## config.mk

```make
export PLATFORM = ihp-sg13g2
export DESIGN_NAME = issue_stage
export DESIGN_NICKNAME = d
export VERILOG_FILES = /design/src/rtl/issue_stage_pkg.sv /design/src/rtl/issue_stage_scoreboard.sv /design/src/rtl/issue_stage.sv
export SDC_FILE = /design/constraint.sdc
export NUM_CORES = 1
export LEC_CHECK = 0
export BUFFER_PORTS_ARGS = -buffer_cell sg13g2_buf_2
export CELL_PAD_IN_SITES_DETAIL_PLACEMENT = 1
export CELL_PAD_IN_SITES_GLOBAL_PLACEMENT = 1
export CORE_UTILIZATION = 48
export CTS_CLUSTER_DIAMETER = 60
export DETAILED_ROUTE_END_ITERATION = 8
export GPL_TIMING_DRIVEN = 1
export HOLD_SLACK_MARGIN = 0.05
export PLACE_DENSITY_LB_ADDON = 0.1
export SLEW_MARGIN = 20
export SYNTH_ARGS = -nofsm -noshare
export SYNTH_HDL_FRONTEND = slang
export SYNTH_HIERARCHICAL = 1
export SYNTH_SLANG_ARGS = --single-unit
```

## constraint.sdc

```tcl
create_clock -name clk -period 5.88 [get_ports clk]
set_input_delay 0.588 -clock clk [delete_from_list [all_inputs] [get_ports clk]]
set_output_delay 0.588 -clock clk [all_outputs]
set_load 0.05 [all_outputs]
```

## src/rtl/issue_stage_pkg.sv

```systemverilog
// Shared types and constants for the issue stage.
//   DEF_NUM_REGS    : default architectural register count
//   REG_IDX_W       : width of a register index
//   decoded_instr_t : decoded instruction as it leaves the dispatch queue
package issue_stage_pkg;

  localparam int DEF_NUM_REGS = 32;
  localparam int REG_IDX_W    = $clog2(DEF_NUM_REGS);

  typedef struct packed {
    logic [7:0]           opcode;
    logic [REG_IDX_W-1:0] rd;
    logic                 rd_valid;
    logic [REG_IDX_W-1:0] rs1;
    logic                 rs1_valid;
    logic [REG_IDX_W-1:0] rs2;
    logic                 rs2_valid;
    logic [31:0]          imm;
  } decoded_instr_t;

endpackage

```

## src/rtl/issue_stage_scoreboard.sv

```systemverilog
// Per-register pending scoreboard.
//   clk, rst_n          : clock, synchronous active-high reset
//   set_en_i, set_idx_i : mark a destination register pending (issue)
//   clr_en_i, clr_idx_i : clear a pending register (writeback)
//   eff_pending_o       : pending vector with this cycle's writeback already
//                         removed, so the hazard check sees the bypass
module issue_stage_scoreboard #(
  parameter int NUM_REGS = 32,
  parameter int IDX_W    = $clog2(NUM_REGS)
) (
  input  logic                clk,
  input  logic                rst_n,
  input  logic                set_en_i,
  input  logic [IDX_W-1:0]    set_idx_i,
  input  logic                clr_en_i,
  input  logic [IDX_W-1:0]    clr_idx_i,
  output logic [NUM_REGS-1:0] eff_pending_o
);

  logic [NUM_REGS-1:0] pending_q;
  logic [NUM_REGS-1:0] pending_d;
  logic [NUM_REGS-1:0] set_mask;
  logic [NUM_REGS-1:0] clr_mask;

  always_comb begin
    set_mask = '0;
    clr_mask = '0;
    // x0 is hardwired; it is never tracked as pending.
    if (set_en_i && (set_idx_i != '0)) set_mask[set_idx_i] = 1'b1;
    if (clr_en_i) clr_mask[clr_idx_i] = 1'b1;
  end

  assign eff_pending_o = pending_q & ~clr_mask;
  // Set is applied after clear: a new writer of the same register wins.
  assign pending_d     = eff_pending_o | set_mask;

  always_ff @(posedge clk) begin
    if (rst_n) begin
      pending_q <= '0;
    end else begin
      pending_q <= pending_d;
    end
  end

endmodule

```

## src/rtl/issue_stage.sv

```systemverilog
// In-order issue stage.
//   clk, rst_n        : clock, synchronous active-high reset (1 = reset)
//   disp_instr        : dispatch queue head
//   disp_empty        : dispatch queue empty flag
//   disp_r_en         : pop strobe, high exactly on issue-fire cycles
//   wb_valid, wb_rd   : writeback that clears a pending register
//   flush             : squash the output register, block issue
//   iss_valid/ready   : valid/ready handshake toward execute; a transfer
//                       happens on a cycle where both are high. While
//                       iss_valid && !iss_ready the output holds stable
//                       (flush excepted).
//   iss_instr         : issued instruction
//   stall_cycles      : saturating count of cycles the head was blocked
module issue_stage
  import issue_stage_pkg::*;
#(
  parameter int NUM_REGS    = DEF_NUM_REGS,
  parameter int STALL_CNT_W = 32
) (
  input  logic                         clk,
  input  logic                         rst_n,
  input  decoded_instr_t               disp_instr,
  input  logic                         disp_empty,
  output logic                         disp_r_en,
  input  logic                         wb_valid,
  input  logic [$clog2(NUM_REGS)-1:0]  wb_rd,
  input  logic                         flush,
  output logic                         iss_valid,
  input  logic                         iss_ready,
  output decoded_instr_t               iss_instr,
  output logic [STALL_CNT_W-1:0]       stall_cycles
);

  logic [NUM_REGS-1:0]    eff_pending;
  logic                   hazard;
  logic                   rd_writes;
  logic                   out_free;
  logic                   fire;
  logic                   stall_inc;

  logic                   iss_valid_q;
  decoded_instr_t         iss_instr_q;
  logic [STALL_CNT_W-1:0] stall_q;

  issue_stage_scoreboard #(
    .NUM_REGS (NUM_REGS),
    .IDX_W    ($clog2(NUM_REGS))
  ) u_sb (
    .clk           (clk),
    .rst_n         (rst_n),
    .set_en_i      (fire && rd_writes),
    .set_idx_i     (disp_instr.rd),
    .clr_en_i      (wb_valid),
    .clr_idx_i     (wb_rd),
    .eff_pending_o (eff_pending)
  );

  assign rd_writes = disp_instr.rd_valid && (disp_instr.rd != '0);

  // Hazard check against the bypassed pending vector.
  always_comb begin
    hazard = 1'b0;
    if (disp_instr.rs1_valid && eff_pending[disp_instr.rs1]) hazard = 1'b1;
    if (disp_instr.rs2_valid && eff_pending[disp_instr.rs2]) hazard = 1'b1;
    if (rd_writes && eff_pending[disp_instr.rd])             hazard = 1'b1;
  end

  assign out_free  = !iss_valid_q || iss_ready;
  // Reset gating keeps the queue from being popped while in reset.
  assign fire      = !rst_n && !disp_empty && !hazard && out_free && !flush;
  assign disp_r_en = fire;
  assign stall_inc = !disp_empty && !fire && !flush;

  always_ff @(posedge clk) begin
    if (rst_n) begin
      iss_valid_q <= 1'b0;
      iss_instr_q <= '0;
    end else if (flush) begin
      iss_valid_q <= 1'b0;
    end else if (fire) begin
      iss_valid_q <= 1'b1;
      iss_instr_q <= disp_instr;
    end else if (iss_ready) begin
      iss_valid_q <= 1'b0;
    end
  end

  always_ff @(posedge clk) begin
    if (rst_n) begin
      stall_q <= '0;
    end else if (stall_inc && (stall_q != '1)) begin
      stall_q <= stall_q + STALL_CNT_W'(1);
    end
  end

  assign iss_valid    = iss_valid_q;
  assign iss_instr    = iss_instr_q;
  assign stall_cycles = stall_q;

endmodule

```

* Word-level counts from Yosys, hierarchy flattened
Index checks and enable logic that the tools add are counted.
** Word-level totals
- Word-level logic and storage cells :: 66
- Memories kept :: 0
- Bits in writable memories :: 0
- ROM bits :: 0
- Register bits :: 123
- Latch bits :: 0
- Bits of input ports :: 69
** Cells by class
- Multiplexer cells :: 17
- Order comparisons :: 6
- $mul :: 0
- Bitwise gates (word level) :: 4
- Shift operators :: 0
- Add/sub/neg operators :: 1
- Reduce and logical (&&, ||, !) cells :: 26
- Equal/unequal tests :: 1
- Divide/modulo/power cells :: 0
** Operator list (count)
- two-way mux 32 bit :: 2
- adder 32 x 1 -> 32 bit (second input constant) :: 1
- AND 32 bit :: 1
- inequality test 32 bit (second input constant) :: 1
- NOT 32 bit :: 1
- OR 32 bit :: 1
- less-than comparator 5 x 6 -> 1 bit (second input constant) :: 4
- binary-select mux 1 bit (select 5 bit) :: 3
- logical AND 1 bit :: 15
- demux 1 bit (select 5 bit) :: 2
- greater-or-equal comparator 5 x 1 -> 1 bit (second input constant) :: 2
- two-way mux 1 bit :: 10
- logical NOT 1 bit :: 6
- nonzero test 5 bit :: 1
- AND reduction 2 bit :: 1
- nonzero test 2 bit :: 1
- OR reduction 2 bit :: 1
- logical OR 1 bit :: 1
- NOT 1 bit :: 1

* Logic depth before layout (Yosys ltp)
Gate-level depths: netlist (run 1).
- Word-level depth :: 21
- Depth in mapped cells :: 18

* Modules after synthesis
Netlist (run 1), hierarchy kept.
** Modules (own cells, without submodules)
- issue_stage :: cells each 556, instances 1, area each 9576.4 um^2
- issue_stage_scoreboard :: cells each 217, instances 1, area each 3356.6 um^2

* Worst setup path after synthesis (run 1)
No wires, ideal clock.
- Kind :: input to register
- Start point :: input port wb_rd[4]
- End point :: register u_sb.pending_q[11]
- Slack :: 3.059 ns
- Stages :: 18
- Arrival time :: 2.694 ns
- Cell sequence :: buf_8 -> or3_2 -> nor3_1 -> nor2_1 -> buf_1 -> mux4_1 -> mux4_1 -> mux2_1 -> and2_1 -> a221oi_1 -> buf_2 -> buf_8 -> buf_2 -> nor2b_1 -> nor2b_2 -> buf_2 -> nand4_1 -> o21ai_1
** Between the ends
- Word-level cells in the longest chain between the ends :: 21
- Elaborated cells between the ends (all ways) :: 28
** Ends and longest elaborated chain
- start: declaration :: line issue_stage.sv:26 : input logic [$clog2(NUM_REGS)-1:0] wb_rd,
- less-than comparator 5 x 6 -> 1 bit (not written as such) or greater-or-equal comparator 5 x 1 -> 1 bit (tied branches) :: line issue_stage_scoreboard.sv:30 : if (clr_en_i) clr_mask[clr_idx_i] = 1'b1;
- logical AND 1 bit (not written as such) :: line issue_stage_scoreboard.sv:30
- two-way mux 1 bit (not written as such) :: line issue_stage_scoreboard.sv:30
- demux 1 bit (select 5 bit) (*) :: line issue_stage_scoreboard.sv:30
- two-way mux 32 bit (*) :: line issue_stage_scoreboard.sv:30
- NOT 32 bit (*) :: line issue_stage_scoreboard.sv:33 : assign eff_pending_o = pending_q & ~clr_mask;
- AND 32 bit (*) :: line issue_stage_scoreboard.sv:33
- net eff_pending[0] :: line issue_stage.sv:34 : logic [NUM_REGS-1:0] eff_pending;
- (+5 left out)
- two-way mux 1 bit (*) :: line issue_stage.sv:65 : if (rd_writes && eff_pending[disp_instr.rd]) hazard = 1'b1;
- logical NOT 1 bit (*) :: line issue_stage.sv:70 : assign fire = !rst_n && !disp_empty && !hazard && out_free && !flush;
- logical AND 1 bit (*) (3 in a row) :: line issue_stage.sv:70
- net disp_r_en :: line issue_stage.sv:24 : output logic disp_r_en,
- logical AND 1 bit (*) :: line issue_stage.sv:51 : .set_en_i (fire && rd_writes),
- logical AND 1 bit (*) :: line issue_stage_scoreboard.sv:29 : if (set_en_i && (set_idx_i != '0)) set_mask[set_idx_i] = 1'b1;
- two-way mux 32 bit (*) :: line issue_stage_scoreboard.sv:29
- OR 32 bit (*) :: line issue_stage_scoreboard.sv:35 : assign pending_d = eff_pending_o | set_mask;
- end signal: assignment :: line issue_stage_scoreboard.sv:41 : pending_q <= pending_d;
- end: declaration :: line issue_stage_scoreboard.sv:20 : logic [NUM_REGS-1:0] pending_q;
Mark *: on every way through the listed nets, which the timed path passes. The rest lies on a longest branch. The select of a mux whose other input is x is not followed.
A chain may end at the register's enable or synchronous reset.

* Worst setup path in the final report (run 1)
- Start point :: input port wb_valid
- End point :: output port disp_r_en
** Between the ends
- Word-level cells in the longest chain between the ends :: 13
- Elaborated cells between the ends (all ways) :: 19
** Ends and longest elaborated chain
- start: declaration :: line issue_stage.sv:25 : input logic wb_valid,
- two-way mux 32 bit (*) :: line issue_stage_scoreboard.sv:30
- NOT 32 bit (*) :: line issue_stage_scoreboard.sv:33
- AND 32 bit (*) :: line issue_stage_scoreboard.sv:33
- net eff_pending[11] :: line issue_stage.sv:34
- binary-select mux 1 bit (select 5 bit) :: line issue_stage.sv:63 : if (disp_instr.rs1_valid && eff_pending[disp_instr.rs1]) hazard = 1'b1;
- two-way mux 1 bit (not written as such) :: line issue_stage.sv:63
- logical AND 1 bit :: line issue_stage.sv:63
- two-way mux 1 bit :: line issue_stage.sv:63
- two-way mux 1 bit :: line issue_stage.sv:64 : if (disp_instr.rs2_valid && eff_pending[disp_instr.rs2]) hazard = 1'b1;
- two-way mux 1 bit (*) :: line issue_stage.sv:65
- logical NOT 1 bit (*) :: line issue_stage.sv:70
- logical AND 1 bit (*) (3 in a row) :: line issue_stage.sv:70
- end: declaration :: line issue_stage.sv:24
Marks and branches as above.

==> qor.csv, run 1 <==
metric,value,unit
status,"complete, but fails checks",
failing checks,max-fanout violations,
Slew Limit Headroom,0.819,
detailed-route via count,6585,
clk_skew,7.96,ps
"Avg Cell Area, Syn",16.7,sq um
"IR drop worst, VDD",0.00191,V
GPL Wtd Cong,0.542,
CP Data Required Time,5290,ps
final WL,31.3,mm
synthesis-to-layout area growth,28.7,%
final worst-path cycle share,0.571,
# clock sinks,123,
share of layout cells above drive strength 1,0.195,
crit path capture type,primary output,
DR iter-0 viols,428,
P_leak,605,nW
post-synthesis register bit count,123,
R2R depth,13,
CP max FO,8,
# DRC,0,
top_reg_cell synth,dfrbpq_1,
Reg-to-Reg End,u_sb/pending_q[18]$_SDFF_PP0_,
final net count,1187,
Max Root-Sink Buffers,3,
I/O Buffers,160,
row count,43,
Clock Latency Late Sink,370,ps
post-layout power,2.49,mW
Cells after Synth,773,
hold crit path type,reg -> reg,
initial antenna violation count,0,
worst hold start,u_sb/pending_q[0]$_SDFF_PP0_,
Final Hold Vio Count,0,
reg2reg setup slack,3310,ps
post-synthesis cell type count,34,
Post-Place Cell Area,15100,sq um
Metal3 usage,0.166,
Tmin final,3360,ps
design area,16600,sq um
Metal2 Use GR,0.262,
TritonCTS clock tree,built,
Syn. warnings,4,
cts hold-fix bufs,0,
crit start category,input port,
Post-DP HPWL,24.1,mm
Hold Crit Depth,2,
largest net degree at the start of global routing,17,
Worst-Margin Slew,453,ps
antenna-violating nets left,0,
first-pass GRT wire length,48.2,mm
Die Width,199,um
clock-pin slew on the worst setup and hold paths,20,ps
die area,39700,sq um
GR Metal4 Demand/Resource,0.00369,
number of vias per cell,5.87,
# fillers,1778,
"Endpoint, Worst Hold",u_sb/pending_q[0]$_SDFF_PP0_,
grt total ovfl,0,
root buffer cell,buf_8,
FF/Latch Area,6030,sq um
vias in the first global route,7026,
ant diodes,0,
GRT Overall Usage,0.105,
post-CTS setup buffer count,0,
Most Crowded Layer GR,Metal2,
H-tree depth,5,
I/O Pins,161,
PwrDens,149,nW/um^2
Max Slew Vio Count,0,
Std-Cell Core Area,26600,sq um
CTS Buf Count,49,
post_cts resized,0,
Fmax achieved,298,MHz
drt first pass iters,4,
WS Path Type,in -> out,
Critical R2R Launch,u_sb/pending_q[15]$_SDFF_PP0_,
Multi-input gate area,6050,sq um
pins over their fanout limit,1,
# setup viols final,0,
post-route core utilization,0.626,
synthesized area,12900,sq um
Die Y-Extent,199,um
sequential share of the synthesized area,0.466,
crit path DAT,2770,ps
n_taps,0,
setup total negative slack,0,ps
RSZ-0062 raised after global routing,no,
starting density of the core,0.486,
max_cap viols,0,
Routed WL per cell,27.9,um
==> cells by family after synthesis <==
| group | share of synthesized area |
|---|---|
| muxes | 0.0927 |
| and+or+nand+nor | 0.262 |
| DFF | 0.466 |
| buffers and inverters | 0.0654 |
| other | 0.00112 |
| AOI/OAI and AO/OA | 0.113 |
==> layout by cell type (no fill, tap or decap), types with 7 or more instances in the layout <==
cell type	Yosys	final
buf_2	23	160
dfrbpq_1	123	123
tiehi	2	123
a21oi_1	83	83
nand2b_1	77	77
o21ai_1	74	74
buf_1	20	74
nand2_1	69	69
nand4_1	40	40
inv_1	29	34
buf_8	8	33
nand3_1	28	28
nor3_1	27	27
nor2b_1	24	24
or3_1	24	24
mux2_1	22	22
mux4_1	21	21
nor2_1	16	16
buf_16	0	16
and2_1	9	9
nand3b_1	8	8
nor4_1	7	7
==> where the power goes <==
group / internal [mW] / switching (mW)
Clock: 0.807 / 0.325
Combinational: 0.0710 / 0.114
Sequential: 1.16 / 0.00692
Total: 2.04 / 0.446
==> worst max-delay path: stages <==
cell and delay [ps]:
buf_2 80, nand3_1 360, nor3_1 350, nor2b_1 130, mux2_1 140, mux4_1 230
nand2_1 50, nand4_1 160, a221oi_1 400, buf_2 270
==> cells in the mapped netlist (all sizes together) (18+ instances only) <==
library cell / n / share of area
nor2b: 28 / 0.021
mux4: 21 / 0.062
or3: 25 / 0.025
mux2: 22 / 0.031
buf: 61 / 0.053
a21oi: 83 / 0.058
nor2: 18 / 0.011
nand2b: 78 / 0.055
nand4: 40 / 0.034
nand3: 28 / 0.020
dfrbpq: 123 / 0.47
inv: 29 / 0.012
o21ai: 74 / 0.052
nor3: 28 / 0.020
nand2: 69 / 0.039
==> state kept, by name (all words and copies together) (netlist names) <==
register,flops
stall_cycles,32
iss_instr,58
u_sb/pending_q,32
iss_valid,1
==> layer usage <==
layer | part of all wire | up-vias | wire length (um)
Metal2 | 0.53 | 3028 | 16700
Metal4 | 0.025 | 4 | 769
Metal1 | - | 3433 | -
Metal3 | 0.44 | 120 | 13800
Metal5 | 0.00086 | - | 27
==> area by class of cell <==
class | instances | share of cell area
Timing Repair Buffer | 234 | 0.119
Tie cell | 123 | 0.0536
Clock inverter | 5 | 0.00164
Sequential cell | 123 | 0.362
Multi-Input combinational cell | 558 | 0.363
Inverter | 29 | 0.00948
Clock buffer | 49 | 0.0904
==> through the flow <==
| stage | hold slack (ps) | setup WS, ps | cells |
|---|---|---|---|
| after floorplan | 259 | 3060 | 894 |
| after global placement | 273 | 2380 | 1067 |
| after detailed placement | 289 | 2240 | 1067 |
| after CTS | 297 | 2530 | 1121 |
| after global routing | 307 | 2310 | 1121 |
| final | 289 | 2520 | 1121 |
==> how the worst max path moves through the flow <==
stage                                                to      from  slack [ps]  cells past startpoint
after floorplan           u_sb/pending_q[11]$_SDFF_PP0_  wb_rd[4]        3060                     18
after global placement    u_sb/pending_q[17]$_SDFF_PP0_  wb_rd[0]        2380                     15
after detailed placement     iss_instr[27]$_SDFFE_PP0P_  wb_rd[0]        2240                     16
after CTS                                     disp_r_en  wb_rd[0]        2530                     10
after global routing                          disp_r_en  wb_valid        2310                     10
final                                         disp_r_en  wb_valid        2520                     10
Note: power is estimated with default switching activity, not from simulation.
==> run 2: changes to the inputs <==
- CORE_UTILIZATION: 48 -> 40
- clock period: 5.88 -> 2.8 ns (I/O delays scaled with it)
==> run 2 against run 1 <==
  * The run still ends with max-fanout violations unresolved
  * Largest cell class unchanged
  * Power rose by 110%
  * Worst hold slack lost 200 ps
  * Design area grew 1.2%
  * Non-clock buffer count increased by 15
  * Critical path depth grew 2
  * Register-to-register slack lost 2600 ps
  * Global-route usage decreased by 1.5 points
==> qor.csv, run 2 (synthesis results as in run 1) <==
metric,value,unit
ant diodes,0,
PwrDens,311,nW/um^2
clk_skew,8.72,ps
TritonCTS clock tree,built,
setup total negative slack,0,ps
placed insts,1075,
starting density of the core,0.406,
largest net degree at the start of global routing,17,
CP Data Required Time,2520,ps
grt total ovfl,0,
crit path capture type,primary output,
detailed-route via count,6561,
"Buf+Inv Stages, Crit Path",5,
GPL Wtd Cong,0.547,
vias in the first global route,7081,
design area,16900,sq um
max_cap viols,0,
Post-DP HPWL,24.3,mm
root buffer cell,buf_8,
Routed WL per cell,27.8,um
clock-pin slew on the worst setup and hold paths,20,ps
Die Width,215,um
share of layout cells above drive strength 1,0.200,
crit start category,input port,
"most used cell, CP",buf_2,
WS Path Type,in -> out,
Slew Limit Headroom,0.869,
Fmax achieved,398,MHz
Tmin final,2510,ps
"most common cell after layout, fill and taps aside",buf_2,
# clock sinks,123,
Worst-Margin Slew,328,ps
cts hold-fix bufs,3,
Std-Cell Core Area,31900,sq um
hold crit path type,in -> reg,
CP max FO,8,
final worst-path cycle share,0.897,
status,"complete, but fails checks",
GRT Overall Usage,0.0907,
row count,47,
die area,46100,sq um
I/O Buffers,160,
Clock Latency Late Sink,370,ps
"non-filler cells, final",1136,
CTS Buf Count,49,
# setup viols final,0,
reg2reg setup slack,670,ps
Multi-input gate area,6050,sq um
I/O Pins,161,
first-pass GRT wire length,48.3,mm
post-CTS setup buffer count,0,
final WL,31.6,mm
n_taps,0,
CP peak stage delay,250,ps
DR iter-0 viols,295,
Die Y-Extent,215,um
P_leak,934,nW
post-layout power,5.24,mW
# DRC,0,
initial antenna violation count,0,
FF/Latch Area,6030,sq um
crit path DAT,2230,ps
drt first pass iters,4,
antenna-violating nets left,0,
Max Slew Vio Count,0,
pins over their fanout limit,1,
failing checks,max-fanout violations,
"IR drop worst, VDD",0.00538,V
Final Hold Vio Count,0,
final hold slack,85.4,ps
H-tree depth,5,
"delay-heaviest family, CP",buffers and inverters,
RSZ-0062 raised after global routing,no,
synthesis-to-layout area growth,30.3,%
CP cell instances,buf_2 -> nand3_1 -> o21ai_1 -> inv_1 -> mux4_1 -> mux4_1 -> mux2_1 -> and2_1 -> a221oi_1 -> buf_2 -> buf_1 -> buf_2,
most frequent cells in the layout,"buf_2 (166), dfrbpq_1 (123), tiehi (123), a21oi_1 (83), nand2b_1 (77)",
Setup WS pre-CTS,102,ps
post_cts resized,0,
Largest register FFs,58,
# fillers,2163,
CP max-delay cell,o21ai_1,
final net count,1202,
post-route core utilization,0.528,
"Worst Setup Slack, final",287,ps
Max Root-Sink Buffers,3,
number of vias per cell,5.78,
Post-Place Cell Area,15200,sq um
## run 2: cell types whose count changed in the layout (fill, tap and decap cells not counted)
cell	before	now
buf_8	33	34
buf_2	160	166
dlygate4sd3_1	0	7
buf_4	0	1
## run 2: worst paths after layout
check,start,depth (start not counted),end
worst min register to register,u_sb/pending_q[0]$_SDFF_PP0_,2,u_sb/pending_q[0]$_SDFF_PP0_
worst min-delay path,disp_instr[9],3,iss_instr[9]$_SDFFE_PP0P_
worst max-delay path,wb_rd[4],12,disp_r_en
worst max register to register,u_sb/pending_q[13]$_SDFF_PP0_,13,stall_cycles[21]$_SDFFE_PP0P_
## run 2: where the power goes
part           switching, mW  internal, mW
combinational          0.242         0.157
clock                  0.692          1.70
sequential            0.0143          2.44
## run 2: layer usage
layer	track usage	vias to the layer above	routed length, um
Metal4	0	0	403
Metal3	0.153	69	15100
Metal1	-	3459	-
Metal2	0.215	3033	16100
Metal5	0	-	0
## run 2: cell type report
type | count | share of cell area
Timing Repair Buffer | 249 | 0.130
Clock inverter | 5 | 0.00162
Multi-Input combinational cell | 558 | 0.359
Inverter | 29 | 0.00937
Sequential cell | 123 | 0.358
Tie cell | 123 | 0.0530
Clock buffer | 49 | 0.0893
## run 2: worst reg2reg max path: stages, from the launching register on
cell and delay [ps]:
dfrbpq_1 170, o21ai_1 80, inv_1 120, mux2_1 140, mux4_1 220, nand2_1 60
nand4_1 150, a221oi_1 200, buf_2 180, buf_1 160, buf_1 180, buf_1 190
or3_1 130, a21oi_1 50
==> run 3: changes to the inputs <==
- CAP_MARGIN: unset -> 20
- PLACE_DENSITY: unset -> 0.76
- PLACE_DENSITY_LB_ADDON: 0.1 -> unset
==> run 3 against run 2 <==
  * The flow still finishes with violations (max-fanout violations)
  * Clock power about the same
  * Sequential cell count unchanged
  * Clock skew decreased by 2.2 ps
  * Sequential share of layout area increased by 0.20 points
  * Via count increased by 1.6%
  * Maximum frequency decreased by 3.8%
  * Power about the same
  * Clock-buffer cell count unchanged
  * Worst hold slack got worse by 5.3 ps
  * Largest cell class unchanged
==> qor.csv, run 3 (synthesis results as in run 1) <==
metric,value,unit
status,"complete, but fails checks",
failing checks,max-fanout violations,
final WL,32.3,mm
Clock Latency Late Sink,370,ps
I/O Pins,161,
Std-Cell Core Area,31900,sq um
Fmax achieved,383,MHz
Multi-input gate area,6050,sq um
FF/Latch Area,6030,sq um
clk_skew,6.52,ps
final worst-path cycle share,0.933,
initial antenna violation count,0,
Reg-to-Reg End,u_sb/pending_q[19]$_SDFF_PP0_,
Die Width,215,um
WS Path Type,in -> out,
final net count,1197,
"Worst Setup Slack, final",188,ps
DR iter-0 viols,421,
Worst Setup SP,wb_rd[4],
crit path DAT,2330,ps
hold crit path type,in -> reg,
Routed WL per cell,28.5,um
antenna-violating nets left,0,
vias in the first global route,7043,
Setup WS pre-CTS,-98.9,ps
synthesis-to-layout area growth,29.6,%
post-layout power,5.24,mW
Final Hold Vio Count,0,
Tmin final,2610,ps
Largest register FFs,58,
most frequent cells in the layout,"buf_2 (169), dfrbpq_1 (123), tiehi (123), a21oi_1 (83), nand2b_1 (77)",
GPL Wtd Cong,0.479,
P_leak,930,nW
# fillers,2195,
drt first pass iters,4,
H-tree depth,5,
"most common cell after layout, fill and taps aside",buf_2,
crit start category,input port,
share of layout cells above drive strength 1,0.203,
n_taps,0,
Max Slew Vio Count,0,
# DRC,0,
max_cap viols,0,
Slew Limit Headroom,0.872,
grt total ovfl,0,
R2R depth,12,
Max Root-Sink Buffers,3,
I/O Buffers,160,
PwrDens,313,nW/um^2
RSZ-0062 raised after global routing,no,
CP Data Required Time,2520,ps
largest net degree at the start of global routing,17,
GRT Overall Usage,0.0916,
die area,46100,sq um
crit path capture type,primary output,
# setup viols final,0,
first-pass GRT wire length,48.8,mm
detailed-route via count,6668,
setup total negative slack,0,ps
# clock sinks,123,
clock-pin slew on the worst setup and hold paths,20,ps
starting density of the core,0.406,
final hold slack,80.1,ps
row count,47,
CTS Buf Count,49,
Post-DP HPWL,25.3,mm
CP max FO,8,
Critical Path Sink,disp_r_en,
Worst-Margin Slew,321,ps
number of vias per cell,5.90,
root buffer cell,buf_8,
ant diodes,0,
Die Y-Extent,215,um
Critical R2R Launch,u_sb/pending_q[15]$_SDFF_PP0_,
TritonCTS clock tree,built,
post-route core utilization,0.525,
reg2reg setup slack,680,ps
pins over their fanout limit,1,
"IR drop worst, VDD",0.00848,V
[run 3: routing by layer]
layer / GRT usage / routed length, um / vias to the layer above
Metal1: - / - / 3454
Metal2: 0.229 / 17500 / 3078
Metal4: 0.00162 / 790 / 0
Metal5: 0 / 0 / -
Metal3: 0.144 / 14000 / 136
[run 3: power breakdown]
part	internal [mW]	switching (mW)	total (mW)
Clock	1.70	0.700	2.40
Sequential	2.44	0.0146	2.45
Combinational	0.153	0.242	0.396
Total	4.29	0.957	5.24
[run 3: final cells by class]
type,count,share of cell area
Multi-Input combinational cell,558,0.361
Sequential cell,123,0.360
Timing Repair Buffer,244,0.125
Clock buffer,49,0.0898
Tie cell,123,0.0533
Inverter,29,0.00942
Clock inverter,5,0.00162
[run 3: per-stage QoR]
step                      instances  instance area, sq um
after floorplan                 894                 13800
after global placement         1075                 15200
after detailed placement       1075                 15200
after CTS                      1130                 16700
after global routing           1131                 16800
final                          1131                 16800
[run 3: worst min-delay path by stage]
stage / endpoint / startpoint / cells past startpoint
finish: iss_instr[18]$_SDFFE_PP0P_ / disp_instr[18] / 3
global route: iss_instr[7]$_SDFFE_PP0P_ / disp_instr[7] / 3
CTS: iss_valid$_SDFFE_PP0P_ / flush / 2
detailed placement: u_sb/pending_q[0]$_SDFF_PP0_ / u_sb/pending_q[0]$_SDFF_PP0_ / 2
global placement: u_sb/pending_q[0]$_SDFF_PP0_ / u_sb/pending_q[0]$_SDFF_PP0_ / 2
floorplan: u_sb/pending_q[0]$_SDFF_PP0_ / u_sb/pending_q[0]$_SDFF_PP0_ / 2
[run 3: critical path, stage by stage]
cell and delay (ps):
buf_2 100, buf_1 160, nand3b_1 120, buf_4 110, o21ai_1 150, inv_1 100, mux4_1 210, nand2_1 50
and4_1 130, a22oi_1 90, a221oi_1 220, buf_1 170, buf_2 150, buf_2 130, buf_2 160
[run 3: what timing repair did]
item / CTS / global route
endpoints found under the hold margin: 0 / 1
hold buffers: 0 / 1
setup buffers: 1 / 0
setup endpoints to repair: 1 / 1
gates resized for setup: 1 / 2
pin swaps: 1 / 0
